File: src/rtl/hazard_ctrl_unit.sv
// Hazard controller for the 5-stage RV32I pipeline: combinational forwarding plus
// a stall FSM (load-use bubbles, memory freeze). HAZARD_PERF_CNT_EN adds perf counters.

module hazard_fwd_lane #(
  parameter int ADDRESS_WIDTH = 5
) (
  input  logic [ADDRESS_WIDTH-1:0] rs,
  input  logic [ADDRESS_WIDTH-1:0] rd_m,
  input  logic [ADDRESS_WIDTH-1:0] rd_w,
  input  logic                     reg_write_m,
  input  logic                     reg_write_w,
  input  logic                     load_m,
  output logic [1:0]               sel
);
  // Load data is not available in M yet, so a load in M never feeds the bypass.
  always_comb begin
    sel = 2'd0;
    if (rs != '0) begin
      if (reg_write_m && !load_m && rs == rd_m) sel = 2'd2;
      else if (reg_write_w && rs == rd_w)       sel = 2'd1;
    end
  end
endmodule

module hazard_ctrl_unit #(
  parameter int ADDRESS_WIDTH   = 5,
  parameter int LOAD_USE_STALLS = 1,
  parameter int CNT_WIDTH       = 3
) (
  input  logic                     clk,
  input  logic                     rst_n,
  input  logic [ADDRESS_WIDTH-1:0] Rs1D,
  input  logic [ADDRESS_WIDTH-1:0] Rs2D,
  input  logic [ADDRESS_WIDTH-1:0] Rs1E,
  input  logic [ADDRESS_WIDTH-1:0] Rs2E,
  input  logic [ADDRESS_WIDTH-1:0] RdE,
  input  logic [ADDRESS_WIDTH-1:0] RdM,
  input  logic [ADDRESS_WIDTH-1:0] RdW,
  input  logic                     RegWriteM,
  input  logic                     RegWriteW,
  input  logic                     ResultSrcE,
  input  logic                     ResultSrcM,
  input  logic                     PCSrcE,
  input  logic                     MemReadyM,
  output logic [1:0]               ForwardAE,
  output logic [1:0]               ForwardBE,
  output logic                     StallF,
  output logic                     StallD,
  output logic                     StallE,
  output logic                     StallM,
  output logic                     FlushD,
  output logic                     FlushE
`ifdef HAZARD_PERF_CNT_EN
  ,
  output logic [31:0]              stall_cycles,
  output logic [31:0]              flush_events
`endif
);
  localparam int NUM_LANES = 2;

  typedef enum logic [1:0] {IDLE, LU_STALL, MEM_WAIT} state_t;

  logic [NUM_LANES-1:0][ADDRESS_WIDTH-1:0] rs_e;
  logic [NUM_LANES-1:0][1:0]               fwd;

  assign rs_e = {Rs2E, Rs1E};

  for (genvar i = 0; i < NUM_LANES; i++) begin : g_lane
    hazard_fwd_lane #(.ADDRESS_WIDTH(ADDRESS_WIDTH)) u_lane (
      .rs          (rs_e[i]),
      .rd_m        (RdM),
      .rd_w        (RdW),
      .reg_write_m (RegWriteM),
      .reg_write_w (RegWriteW),
      .load_m      (ResultSrcM),
      .sel         (fwd[i])
    );
  end

  assign ForwardAE = rst_n ? fwd[0] : 2'd0;
  assign ForwardBE = rst_n ? fwd[1] : 2'd0;

  state_t               state, state_nxt, saved, saved_nxt, cur;
  logic [CNT_WIDTH-1:0] cnt, cnt_nxt;
  logic                 lu_hit;
  logic                 stall_fd, stall_em, flush_d, flush_e;

  assign lu_hit = ResultSrcE && (RdE != '0) && ((Rs1D == RdE) || (Rs2D == RdE));

  always_ff @(posedge clk or negedge rst_n) begin
    if (!rst_n) begin
      state <= IDLE;
      saved <= IDLE;
      cnt   <= '0;
    end else begin
      state <= state_nxt;
      saved <= saved_nxt;
      cnt   <= cnt_nxt;
    end
  end

  // A wait resumes in the same cycle ready returns, so the saved state's
  // behaviour (and any outstanding bubble) applies on that cycle.
  always_comb begin
    cur       = (state == MEM_WAIT) ? saved : state;
    state_nxt = state;
    saved_nxt = saved;
    cnt_nxt   = cnt;
    stall_fd  = 1'b0;
    stall_em  = 1'b0;
    flush_d   = 1'b0;
    flush_e   = 1'b0;
    if (!MemReadyM) begin
      stall_fd  = 1'b1;
      stall_em  = 1'b1;
      state_nxt = MEM_WAIT;
      saved_nxt = cur;
    end else begin
      state_nxt = cur;
      case (cur)
        LU_STALL: begin
          stall_fd = 1'b1;
          flush_e  = 1'b1;
          cnt_nxt  = cnt - CNT_WIDTH'(1);
          if (cnt == CNT_WIDTH'(1)) state_nxt = IDLE;
        end
        default: begin
          if (PCSrcE) begin
            flush_d = 1'b1;
            flush_e = 1'b1;
          end else if (lu_hit) begin
            stall_fd = 1'b1;
            flush_e  = 1'b1;
            if (LOAD_USE_STALLS > 1) begin
              state_nxt = LU_STALL;
              cnt_nxt   = CNT_WIDTH'(LOAD_USE_STALLS - 1);
            end
          end
        end
      endcase
    end
  end

  assign StallF = rst_n & stall_fd;
  assign StallD = rst_n & stall_fd;
  assign StallE = rst_n & stall_em;
  assign StallM = rst_n & stall_em;
  assign FlushD = ~rst_n | flush_d;
  assign FlushE = ~rst_n | flush_e;

`ifdef HAZARD_PERF_CNT_EN
  always_ff @(posedge clk or negedge rst_n) begin
    if (!rst_n) begin
      stall_cycles <= '0;
      flush_events <= '0;
    end else begin
      if (StallF && stall_cycles != '1) stall_cycles <= stall_cycles + 32'd1;
      if (FlushD && flush_events != '1) flush_events <= flush_events + 32'd1;
    end
  end
`endif
endmodule

File: config.mk
export PLATFORM = asap7
export DESIGN_NAME = hazard_ctrl_unit
export DESIGN_NICKNAME = d
export VERILOG_FILES = /design/src/rtl/hazard_ctrl_unit.sv
export SDC_FILE = /design/constraint.sdc
export NUM_CORES = 1
export LEC_CHECK = 0
export ABC_AREA = 1
export BUFFER_PORTS_ARGS = -buffer_cell BUFx4_ASAP7_75t_R
export CAP_MARGIN = 0
export CORE_MARGIN = 3
export CORE_UTILIZATION = 30
export CORNER = TC
export CTS_BUF_LIST = BUFx4_ASAP7_75t_R BUFx8_ASAP7_75t_R
export DETAILED_ROUTE_END_ITERATION = 6
export MAX_ROUTING_LAYER = M5
export PLACE_DENSITY = 0.63
export SYNTH_ARGS = -nofsm -noshare
export SYNTH_HDL_FRONTEND = slang
export SYNTH_SLANG_ARGS = --single-unit
File: constraint.sdc
# times in ps, capacitances in fF
create_clock -name clk -period 256 [get_ports clk]
set_input_delay 12.8 -clock clk [delete_from_list [all_inputs] [get_ports clk]]
set_output_delay 12.8 -clock clk [all_outputs]
set_load 2 [all_outputs]
* Yosys cells after proc, flatten, opt, wreduce, memory -nomap -nowiden
Cells that the tools add are included.
Operators by class: multiplexer cells 23, bitwise logic cells 5, reductions and logical operators 13, $add $sub $neg 1, equality and inequality tests 9
Operators with widths (count):
- $eq A5 B5 Y1 | 6
- $mux W2 | 10
- $reduce_bool A5 Y1 | 3
- $mux W1 | 13
- $logic_and A1 B1 Y1 | 7
- $eq A3 B1 Y1 const B | 1
- $sub A3 B1 Y3 const B | 1
- $and A1 B1 Y1 | 2
- $eq A2 B1 Y1 const B | 1
- $eq A2 B2 Y1 const B | 1
- $or A1 B1 Y1 | 2
- $reduce_and A2 Y1 | 1
- $logic_not A1 Y1 | 1
- $logic_or A1 B1 Y1 | 1
- $not A1 Y1 | 1
Storage, ports and cells: flip-flop bits (word level) 7, word-level logic and storage cells 54, input port bits 43

* Depth between registers and ports, before layout
Gate-level depths: netlist (run 1).
depth after elaboration 8, depth in mapped cells 8, depth with buffers taken out 7

* By module
A second synthesis (run 1) with hierarchy kept.
Unflattened totals: cell total of the unflattened synthesis 178, area total of the unflattened synthesis 20.689 sq um
By module, submodules not included:
- hazard_fwd_lane | cells an instance 55, area each 5.759 sq um, sequential area each 0.000 sq um, times used 2
- hazard_ctrl_unit | cells an instance 68, area each 9.171 sq um, sequential area each 2.654 sq um, times used 1

* Worst setup path after synthesis (run 1)
Ideal clock, no wire load.
path kind register -> output, start reg state[0], end out StallF, path slack 35.2 ps, arrival time 208.0 ps, path buffers 1, cell stages (with the launch flop) 9, path through DFFASRHQNx1 INVx2 OA21x2 INVx4 NAND2x2 NAND2x2 OAI21x1 AOI21x1 BUFx2
On the way: word-level cells in the longest chain between the ends 6
RTL lines:
- from (decl) | RTL line 83 | state_t state, state_nxt, saved, saved_nxt, cur;
- from (signal assigned) | RTL line 96 | state <= state_nxt;
- $eq A2 B2 Y1 | RTL line 105 | cur = (state == MEM_WAIT) ? saved : state;
- $mux W2 * | RTL line 105
- $eq A2 B1 Y1 * | RTL line 120 | case (cur)
- $mux W1 * | RTL line 120
- $mux W1 * | RTL line 113 | if (!MemReadyM) begin
- $and A1 B1 Y1 *
- to (decl) | RTL line 47 | output logic StallF,
Mark *: on every way between the ends. The rest lies on a longest branch, timed or not.

* Worst setup path in the final report (run 1)
start reg state[0], end out StallF
On the way: word-level cells in the longest chain between the ends 6
RTL lines:
- $eq A2 B2 Y1 | RTL line 105
- $mux W2 * | RTL line 105
- $eq A2 B1 Y1 * | RTL line 120
- $mux W1 * | RTL line 120
- $mux W1 * | RTL line 113
- $and A1 B1 Y1 * | RTL line 144 | assign StallF = rst_n & stall_fd;
Marked as above.

==> results of run 1 <==
[kinds of logic (layout without fill, tap and decap cells)]
family	after synthesis	count (layout)	share of synthesized area [%]
AOI/OAI and AO/OA	18	18	12.3
xor gates and xnor gates	28	28	29.7
buffers and inverters	21	77	9.06
DFF	7	7	17.5
other	1	7	0.289
and+or+nand+nor	48	48	31.1
[through the flow]
stage                     std cells  setup TNS, ps  area [µm²]  utilization [%]
final                           235          -9.64        22.4             46.8
after global routing            235          -32.1        22.4             46.8
after detailed placement        227              0        21.6             45.3
after global placement          227              0        21.6             45.3
after CTS                       235          -13.5        22.4             46.8
after floorplan                 129              0        15.4                -
[layer usage]
layer / vias to the layer above / GRT usage (%)
M7: - / -
M3: 68 / 6.21
M5: 0 / 2.88
M2: 599 / 3.79
M1: 504 / -
M4: 50 / 2.21
M6: 0 / -
[synth_stat cells (all sizes together)]
cell        n  area [µm²]
OR2         2       0.175
AO22        1       0.131
NAND3       2       0.321
INV        17       0.816
AND4        2       0.204
AND3        2       0.175
AND2        2       0.175
XNOR2      11        1.76
BUF         4       0.554
OAI21       3       0.350
XOR2       17        2.73
NAND2      12        1.17
OA21        3       0.306
NOR2       13        1.14
TIEHI       1      0.0437
AO21        7       0.612
NOR3        3       0.481
DFFASRHQN   7        2.65
AOI21       3       0.350
OA211       1       0.117
OR3        10       0.875
[layout make-up]
class                           instances  area share, %
Clock buffer                            4           1.83
Inverter                               17           3.65
Tap cell                               50           6.52
Multi-Input combinational cell         94           49.5
Timing Repair Buffer                   56           25.3
Tie cell                                7           1.37
Sequential cell                         7           11.9
[critical path, stage by stage, from the launching register on]
cell and delay (ps):
DFFASRHQNx1 68, INVx2 12, OA21x2 28, INVx4 10, NAND2x2 13, NAND2x2 13, OAI21x1 18, AOI21x1 16
BUFx4f 23
[registers in the layout, summed over array words and instances, names as in the netlist]
name,flops
cnt,3
saved,2
state,2
[what timing repair did]
item / 4_1_cts / 5_1_grt
pin swaps: 4 / 3
hold buffers: 3 / 0
gates cloned: 0 / 0
setup buffers: 1 / 0
endpoints found under the hold margin: 8 / 0
setup endpoints to repair: 4 / 4
resized for setup: 3 / 0
[worst min path at each step]
stage               end  slack [ps]  depth (start not counted)
4_1_cts        state[1]           5                          3
3_3_place_gp   state[1]          18                          1
2_1_floorplan    cnt[0]          -8                          0
5_1_grt        state[1]           6                          3
6_report       state[1]           6                          3
3_5_place_dp   state[1]          18                          1
[power by group through the flow]
stage | clock [mW] | combinational, mW | sequential, mW
after global placement | 0 | 0.0911 | 0.0423
after detailed placement | 0 | 0.0929 | 0.0423
final | 0.0397 | 0.0934 | 0.0418
after floorplan | 0 | 0.0645 | 0.0419
after CTS | 0.0398 | 0.0941 | 0.0418
after global routing | 0.0417 | 0.0976 | 0.0421
==> impl_metrics.csv, run 1 <==
group,metric,value,unit
clocking,path_clk_slew,12,ps
timing,whs,5.93,ps
detailed_routing,detail_route.vias_per_cell,5.20,
clocking,clk_latency,46,ps
worst_setup_path,rrSetupSlack,47,ps
timing,rsz0062_at_grt,"true",
power_and_ir_drop,netSwitchingFraction,30.9,%
final_layout,num-fill-cells,236,
clocking,root_buffer,"BUFx4",
detailed_routing,dr_total_vias,1221,
worst_setup_path,r2r_end,"cnt[1]",
power_and_ir_drop,pwr-share-seq,23.9,%
final_layout,multi_input_area,11.1,µm²
clocking,cts_tree,"built",
logic_synthesis,syn-cell-area,15.1,µm²
detailed_routing,wl_per_cell,1.83,µm
min_path,holdCritStartpoint,"MemReadyM",
timing,slew_headroom,82.6,%
floorplan,core-area,47.7,µm²
power_and_ir_drop,power_frac_comb,53.4,%
logic_synthesis,seq_area_frac_synth,17.5,%
timing,drv_slew,0,
min_path,hold_class,"input port to flip-flop",
final_layout,final_common_cell,"BUFx4",
logic_synthesis,ys_seq_elements,7,
floorplan,fp.dieW,13.1,µm
detailed_routing,m4_wirelength,57,µm
logic_synthesis,synth.distinct_cells,26,
logic_synthesis,avgSynthCellArea,0.123,µm²
timing,tightest_slew,55.7,ps
worst_setup_path,critPathLaunchType,"flip-flop",
worst_setup_path,rr_startpoint,"state[0]",
timing,setup_ws,-4.93,ps
worst_setup_path,crit_start,"state[0]",
global_route,track_usage,3.95,%
detailed_routing,dr.max_layer_used,"M5",
power_and_ir_drop,p_leak,18.1,nW
final_layout,register_area,2.65,µm²
logic_synthesis,yosysWarnings,1,
detailed_routing,wirelength,431,µm
timing,period_needed,261,ps
clocking,clock_sinks,7,
logic_synthesis,synthCells,123,
global_route,grt_pass1_vias,1276,
worst_setup_path,cp_data_arrival_time,248,ps
detailed_routing,ant_nets,0,
worst_setup_path,end_kind,"output pin",
detailed_routing,wl_m3,201,µm
timing,period_share,102,%
final_layout,insertedDiodeCount,0,
detailed_routing,wl_m2,99,µm
detailed_routing,drc,0,
detailed_routing,first_iter_violations,13,
power_and_ir_drop,ir_drop,0.00249,V
final_layout,final_cell_mix,"53 x BUFx4, 17 x XOR2x2, 14 x INVx1",
global_route,grt_max_degree,8,
power_and_ir_drop,p_int,0.121,mW
placement,io_buffers,52,
worst_setup_path,r2r_cells,6,
worst_setup_path,worstSetupPathType,"flip-flop to output pin",
detailed_routing,firstDrtPassIters,2,
final_layout,area_growth,47.8,%
final_layout,nets,229,
power_and_ir_drop,clkPwrFrac,22.7,%
clocking,cts_buffer_depth,2,
job,max_cap_viol_count,0,
floorplan,die_h,13.1,µm
status,failed_checks,"setup timing",
placement,pre_cts_slack,36.4,ps
floorplan,core.rowCount,25,
floorplan,die-area,172,µm²
worst_setup_path,setup.worst_path.end,"StallF",
worst_setup_path,crit_required,243,ps
timing,max_freq,3.83,GHz
power_and_ir_drop,cellPowerDensity,7820,mW/mm²
global_route,gr-total-overflow,0,
clocking,h-tree-depth,1,
power_and_ir_drop,p_switching,0.0541,mW
clocking,numCtsBuffers,3,
placement,dpl.hpwl,413,µm
worst_setup_path,crit_path_max_fanout,3,
power_and_ir_drop,total_power,0.175,mW
status,status,"complete, but fails checks",
placement,routabilityCongestion,0.502,
global_route,grt_first_pass_wirelength,635,µm
floorplan,initial_core_util,31.7,%
timing,setup_violations,2,
final_layout,drive_above_1_share,54.6,%
timing,hold_viol_final,0,
floorplan,ios,53,
timing,skew,1.46,ps
Note: power is estimated with default switching activity, not from simulation.
==> inputs of run 2 (changes only) <==
Settings changed: CTS_BUF_LIST BUFx4_ASAP7_75t_R BUFx8_ASAP7_75t_R to BUFx8_ASAP7_75t_R, TNS_END_PERCENT set to 30.
==> run 2 against run 1 <==
Against the previous run: the run still ends with setup timing unresolved; final area is 0.72% higher; maximum frequency grew 1.8%; flip-flop and latch count did not move; utilization is 0.34 points higher; count of clock-buffer cells in the layout decreased by 1; total power increased by 7.8%; sequential power about the same; critical endpoint unchanged; largest power group unchanged.
==> impl_metrics.csv, run 2 (synthesis results as in run 1) <==
group,metric,value,unit
status,status,"complete, but fails checks",
status,failed_checks,"setup timing",
timing,setup_violations,2,
worst_setup_path,critPathLaunchType,"flip-flop",
timing,rsz0062_at_grt,"true",
floorplan,core-area,47.7,µm²
timing,hold_viol_final,0,
final_layout,regMostFlops,"cnt",
worst_setup_path,crit_path_max_fanout,3,
global_route,grt_max_degree,8,
floorplan,initial_core_util,31.7,%
detailed_routing,detail_route.vias_per_cell,5.20,
clocking,numCtsBuffers,3,
worst_setup_path,crit_required,243,ps
detailed_routing,m4_wirelength,59,µm
final_layout,register_area,2.65,µm²
worst_setup_path,end_kind,"output pin",
timing,period_share,100,%
floorplan,fp.dieW,13.1,µm
final_layout,fin_area,22.5,µm²
power_and_ir_drop,pwr-share-seq,22.2,%
power_and_ir_drop,p_int,0.133,mW
detailed_routing,wl_per_cell,1.83,µm
detailed_routing,ant_nets,0,
timing,slew_headroom,82.6,%
floorplan,die-area,172,µm²
final_layout,insertedDiodeCount,0,
placement,io_buffers,52,
final_layout,num-fill-cells,233,
power_and_ir_drop,total_power,0.189,mW
final_layout,multi_input_area,11.1,µm²
power_and_ir_drop,ir_drop,0.00251,V
placement,dp.cells,227,
min_path,hold_class,"input port to flip-flop",
power_and_ir_drop,cellPowerDensity,8370,mW/mm²
final_layout,stdcell_count,235,
global_route,grt_first_pass_wirelength,637,µm
clocking,cts_buffer_depth,2,
final_layout,area_growth,48.8,%
clocking,root_buffer,"BUFx8",
global_route,track_usage,3.94,%
detailed_routing,wl_m3,198,µm
global_route,grt_pass1_vias,1268,
detailed_routing,first_iter_violations,17,
final_layout,reg_top3,"cnt: 3 flops, saved: 2 flops, state: 2 flops",
floorplan,die_h,13.1,µm
final_layout,largest_reg_flops,3,
clocking,clock_sinks,7,
final_layout,nets,229,
power_and_ir_drop,p_switching,0.0552,mW
power_and_ir_drop,clkPwrFrac,28.3,%
placement,routabilityCongestion,0.502,
clocking,clk_latency,41,ps
placement,placed_cell_area,21.6,µm²
detailed_routing,drc,0,
placement,dpl.hpwl,413,µm
timing,tightest_slew,55.8,ps
timing,max_freq,3.90,GHz
timing,setup_ws,-0.272,ps
timing,period_needed,256,ps
job,max_cap_viol_count,0,
worst_setup_path,worstSetupPathType,"flip-flop to output pin",
detailed_routing,dr_total_vias,1222,
floorplan,core.rowCount,25,
final_layout,final_common_cell,"BUFx4",
power_and_ir_drop,netSwitchingFraction,29.3,%
clocking,h-tree-depth,1,
timing,skew,0.626,ps
detailed_routing,wirelength,429,µm
floorplan,ios,53,
detailed_routing,wl_m2,98,µm
clocking,cts_tree,"built",
power_and_ir_drop,power_frac_comb,49.5,%
detailed_routing,firstDrtPassIters,2,
power_and_ir_drop,p_leak,18.4,nW
timing,drv_slew,0,
global_route,gr-total-overflow,0,
worst_setup_path,cp_data_arrival_time,243,ps
clocking,path_clk_slew,10,ps
final_layout,final_cell_mix,"49 x BUFx4, 17 x XOR2x2, 15 x INVx1",
final_layout,drive_above_1_share,54.1,%
## run 2: cell count changes in the layout (fill, tap and decap cells not counted), sizes merged
cell,before,now
BUF,60,59
INV,17,18
## run 2: worst max-delay path: stages, from the launching register on
cell         delay (ps)
DFFASRHQNx1          67
INVx2                12
OA21x2               28
INVx4                10
NAND2x2              13
NAND2x2              13
OAI21x1              18
AOI21x1              17
BUFx4f               23
## run 2: area by class of cell
type	instances	area share, %
repair buffers	56	25.1
well taps	50	6.47
clock inverters	1	0.194
clock buffers	3	2.33
flip-flops and latches	7	11.8
inverters	17	3.62
tie cells	7	1.36
multi-input cells	94	49.1
## run 2: what timing repair did
item / 4_1_cts / 5_1_grt
endpoints found under the hold margin: 8 / 0
resized for setup: 1 / 2
pin swaps: 4 / 3
hold buffers: 3 / 0
setup buffers: 1 / 0
endpoints found under the setup margin: 3 / 3
cloned: 0 / 0
## run 2: per-layer routing
layer  track usage [%]  share of wire, %  vias to the layer above
M5                2.76                17                        0
M1                   -                 -                      504
M4                2.21                14                       50
M2                3.89                23                      596
M7                   -                 0                        -
M3                6.18                46                       72
M6                   -                 0                        0
## run 2: per-stage QoR
stage                     hold slack [ps]  setup TNS [ps]  worst slack (ps)  utilization [%]
final                                10.8          -0.453            -0.272             47.2
after global routing                 11.3           -14.2             -6.57             47.2
after CTS                            10.4           -10.3             -5.17             47.1
after detailed placement             18.0               0              36.4             45.3
after global placement               18.4               0              40.9             45.3
after floorplan                     -8.36               0              35.2                -
## run 2: power groups by stage
| stage | sequential, mW | combinational, mW | clock, mW |
|---|---|---|---|
| finish | 0.0419 | 0.0932 | 0.0534 |
| global route | 0.0421 | 0.0976 | 0.0561 |
| CTS | 0.0419 | 0.0940 | 0.0538 |
| detailed placement | 0.0423 | 0.0929 | 0 |
| global placement | 0.0423 | 0.0911 | 0 |
| floorplan | 0.0419 | 0.0645 | 0 |
## run 2: final timing paths
check                          start        to  slack, ps  depth (start not counted)
max reg2reg                 state[0]    cnt[1]         47                          6
min reg2reg                   cnt[2]    cnt[2]         76                          2
min in group asynchronous      rst_n  state[1]         15                          3
max                         state[0]    StallF       -0.3                          8
max in group asynchronous      rst_n    cnt[0]        227                          3
min                        MemReadyM  state[1]         11                          3
==> inputs of run 3 (changes only) <==
Settings changed: CTS_BUF_LIST BUFx8_ASAP7_75t_R to BUFx4_ASAP7_75t_R BUFx8_ASAP7_75t_R.
Clock period 256 ps to 260 ps, I/O delays scaled along.
==> run 3 against run 2 <==
Against the previous run: wire length is 0.23% lower; count of clock-buffer cells in the layout unchanged; combinational power decreased by 2%; register-to-register slack lost 14 ps; the flow still finishes with violations (setup timing); clock skew increased by 1.2 ps; final area decreased by 0.52%; via count rose by 0.16%; total power shrank 12%; setup slack got worse by 1.8 ps; clock power shrank 37%; worst hold slack lost 5.8 ps.
==> impl_metrics.csv, run 3 (synthesis results as in run 1) <==
group,metric,value,unit
clocking,cts_tree,"built",
global_route,gr-total-overflow,0,
clocking,h-tree-depth,1,
timing,max_freq,3.82,GHz
status,status,"complete, but fails checks",
placement,dpl.hpwl,412,µm
final_layout,drive_above_1_share,54.8,%
worst_setup_path,end_kind,"output pin",
timing,period_share,101,%
clocking,numCtsBuffers,3,
placement,routabilityCongestion,0.503,
worst_setup_path,cp_data_arrival_time,249,ps
timing,skew,1.82,ps
final_layout,regMostFlops,"cnt",
detailed_routing,wl_per_cell,1.81,µm
global_route,grt_pass1_vias,1253,
floorplan,fp.dieW,13.1,µm
detailed_routing,firstDrtPassIters,2,
global_route,track_usage,3.93,%
detailed_routing,detail_route.vias_per_cell,5.19,
detailed_routing,wl_m2,103,µm
final_layout,area_growth,48.1,%
final_layout,num-fill-cells,236,
timing,setup_ws,-2.03,ps
timing,setup_violations,2,
worst_setup_path,crit_chain,"INVx2 -> OA21x2 -> INVx4 -> NAND2x2 -> NAND2x2 -> OAI21x1 -> AOI21x1 -> BUFx4f",
detailed_routing,dr.max_layer_used,"M5",
detailed_routing,dr_total_vias,1224,
floorplan,core-area,47.7,µm²
power_and_ir_drop,cellPowerDensity,7440,mW/mm²
timing,period_needed,262,ps
status,failed_checks,"setup timing",
timing,slew_headroom,82.6,%
power_and_ir_drop,p_leak,18.3,nW
worst_setup_path,worstSetupPathType,"flip-flop to output pin",
clocking,root_buffer,"BUFx4",
worst_setup_path,crit_path_max_fanout,3,
floorplan,die_h,13.1,µm
timing,tightest_slew,55.8,ps
detailed_routing,first_iter_violations,16,
min_path,hold_class,"input port to flip-flop",
worst_setup_path,crit_required,247,ps
worst_setup_path,cp_num_buf_inv,3,
clocking,cts_buffer_depth,2,
final_layout,reg_top3,"cnt: 3 flops, saved: 2 flops, state: 2 flops",
timing,hold_viol_final,0,
detailed_routing,wl_m3,190,µm
final_layout,final_core_util,46.9,%
timing,rsz0062_at_grt,"true",
worst_setup_path,crit_slowest_cell,"DFFASRHQNx1",
placement,pre_cts_slack,39.2,ps
worst_setup_path,critical_path.top_delay_family,"flip-flops",
timing,whs,4.99,ps
placement,io_buffers,52,
timing,setup_tns,-3.80,ps
floorplan,die-area,172,µm²
power_and_ir_drop,ir_drop,0.00202,V
floorplan,initial_core_util,31.7,%
clocking,clk_latency,46,ps
floorplan,ios,53,
final_layout,final_common_cell,"BUFx4",
job,max_cap_viol_count,0,
timing,drv_slew,0,
worst_setup_path,path_common_cell,"NAND2x2",
floorplan,core.rowCount,25,
worst_setup_path,critPathLaunchType,"flip-flop",
final_layout,insertedDiodeCount,0,
detailed_routing,ant_nets,0,
final_layout,largest_reg_flops,3,
worst_setup_path,cpPeakStageDelay,68,ps
final_layout,final_cell_mix,"52 x BUFx4, 17 x XOR2x2, 14 x INVx1",
detailed_routing,m4_wirelength,55,µm
clocking,path_clk_slew,13,ps
clocking,clock_sinks,7,
global_route,grt_max_degree,8,
final_layout,nets,230,
global_route,grt_first_pass_wirelength,636,µm
detailed_routing,wirelength,428,µm
detailed_routing,drc,0,
==> run 3: cell types whose count changed in the layout (fill, tap and decap cells not counted), sizes merged <==
cell / before / now
BUF: 59 / 60
==> run 3: final timing paths <==
kind,from,to,slack (ps),depth (start not counted)
max,state[0],StallF,-2,8
min,MemReadyM,state[1],5,3
max reg2reg,state[0],cnt[0],34,7
min reg2reg,cnt[2],cnt[2],76,2
max in group asynchronous,rst_n,cnt[1],235,3
min in group asynchronous,rst_n,state[1],9,3
==> run 3: worst min-delay path: cells and delay by family <==
kind / cells / cell delay, ps
buf+inv: 2 / 41
simple gates: 1 / 10
==> run 3: timing repair <==
item | in CTS | in global routing
pin swaps | 4 | 3
setup buffers | 1 | 1
setup endpoints to repair | 3 | 4
gates resized for setup | 3 | 0
hold endpoints to repair | 8 | 0
hold buffers | 3 | 0
==> run 3: routing by layer <==
metal,vias up,global-route usage [%]
M5,0,2.88
M7,-,-
M4,53,2.03
M2,592,4.07
M3,73,6.03
M1,506,-
M6,0,-
==> run 3: layout make-up <==
| cell class | instances | area, µm² | share of cell area (%) |
|---|---|---|---|
| inverter | 17 | 0.816 | 3.64 |
| tie | 7 | 0.306 | 1.37 |
| tap | 50 | 1.46 | 6.51 |
| clock buffer | 3 | 0.306 | 1.37 |
| multi-input combinational | 94 | 11.1 | 49.4 |
| clock inverter | 1 | 0.0583 | 0.260 |
| sequential | 7 | 2.65 | 11.8 |
| timing repair buffer | 57 | 5.74 | 25.6 |
==> run 3: report_power, final <==
| group | leakage (nW) | internal [mW] | switching [mW] |
|---|---|---|---|
| Clock | 0.409 | 0.0215 | 0.0121 |
| Combinational | 16.8 | 0.0564 | 0.0354 |
| Sequential | 1.11 | 0.0353 | 0.00586 |
==> run 3: metrics by stage <==
stage | power, mW | instance area [µm²] | std cells
final | 0.167 | 22.4 | 236
after global routing | 0.173 | 22.4 | 236
after CTS | 0.167 | 22.3 | 235
after detailed placement | 0.133 | 21.6 | 227
after global placement | 0.131 | 21.6 | 227
after floorplan | 0.105 | 15.4 | 129
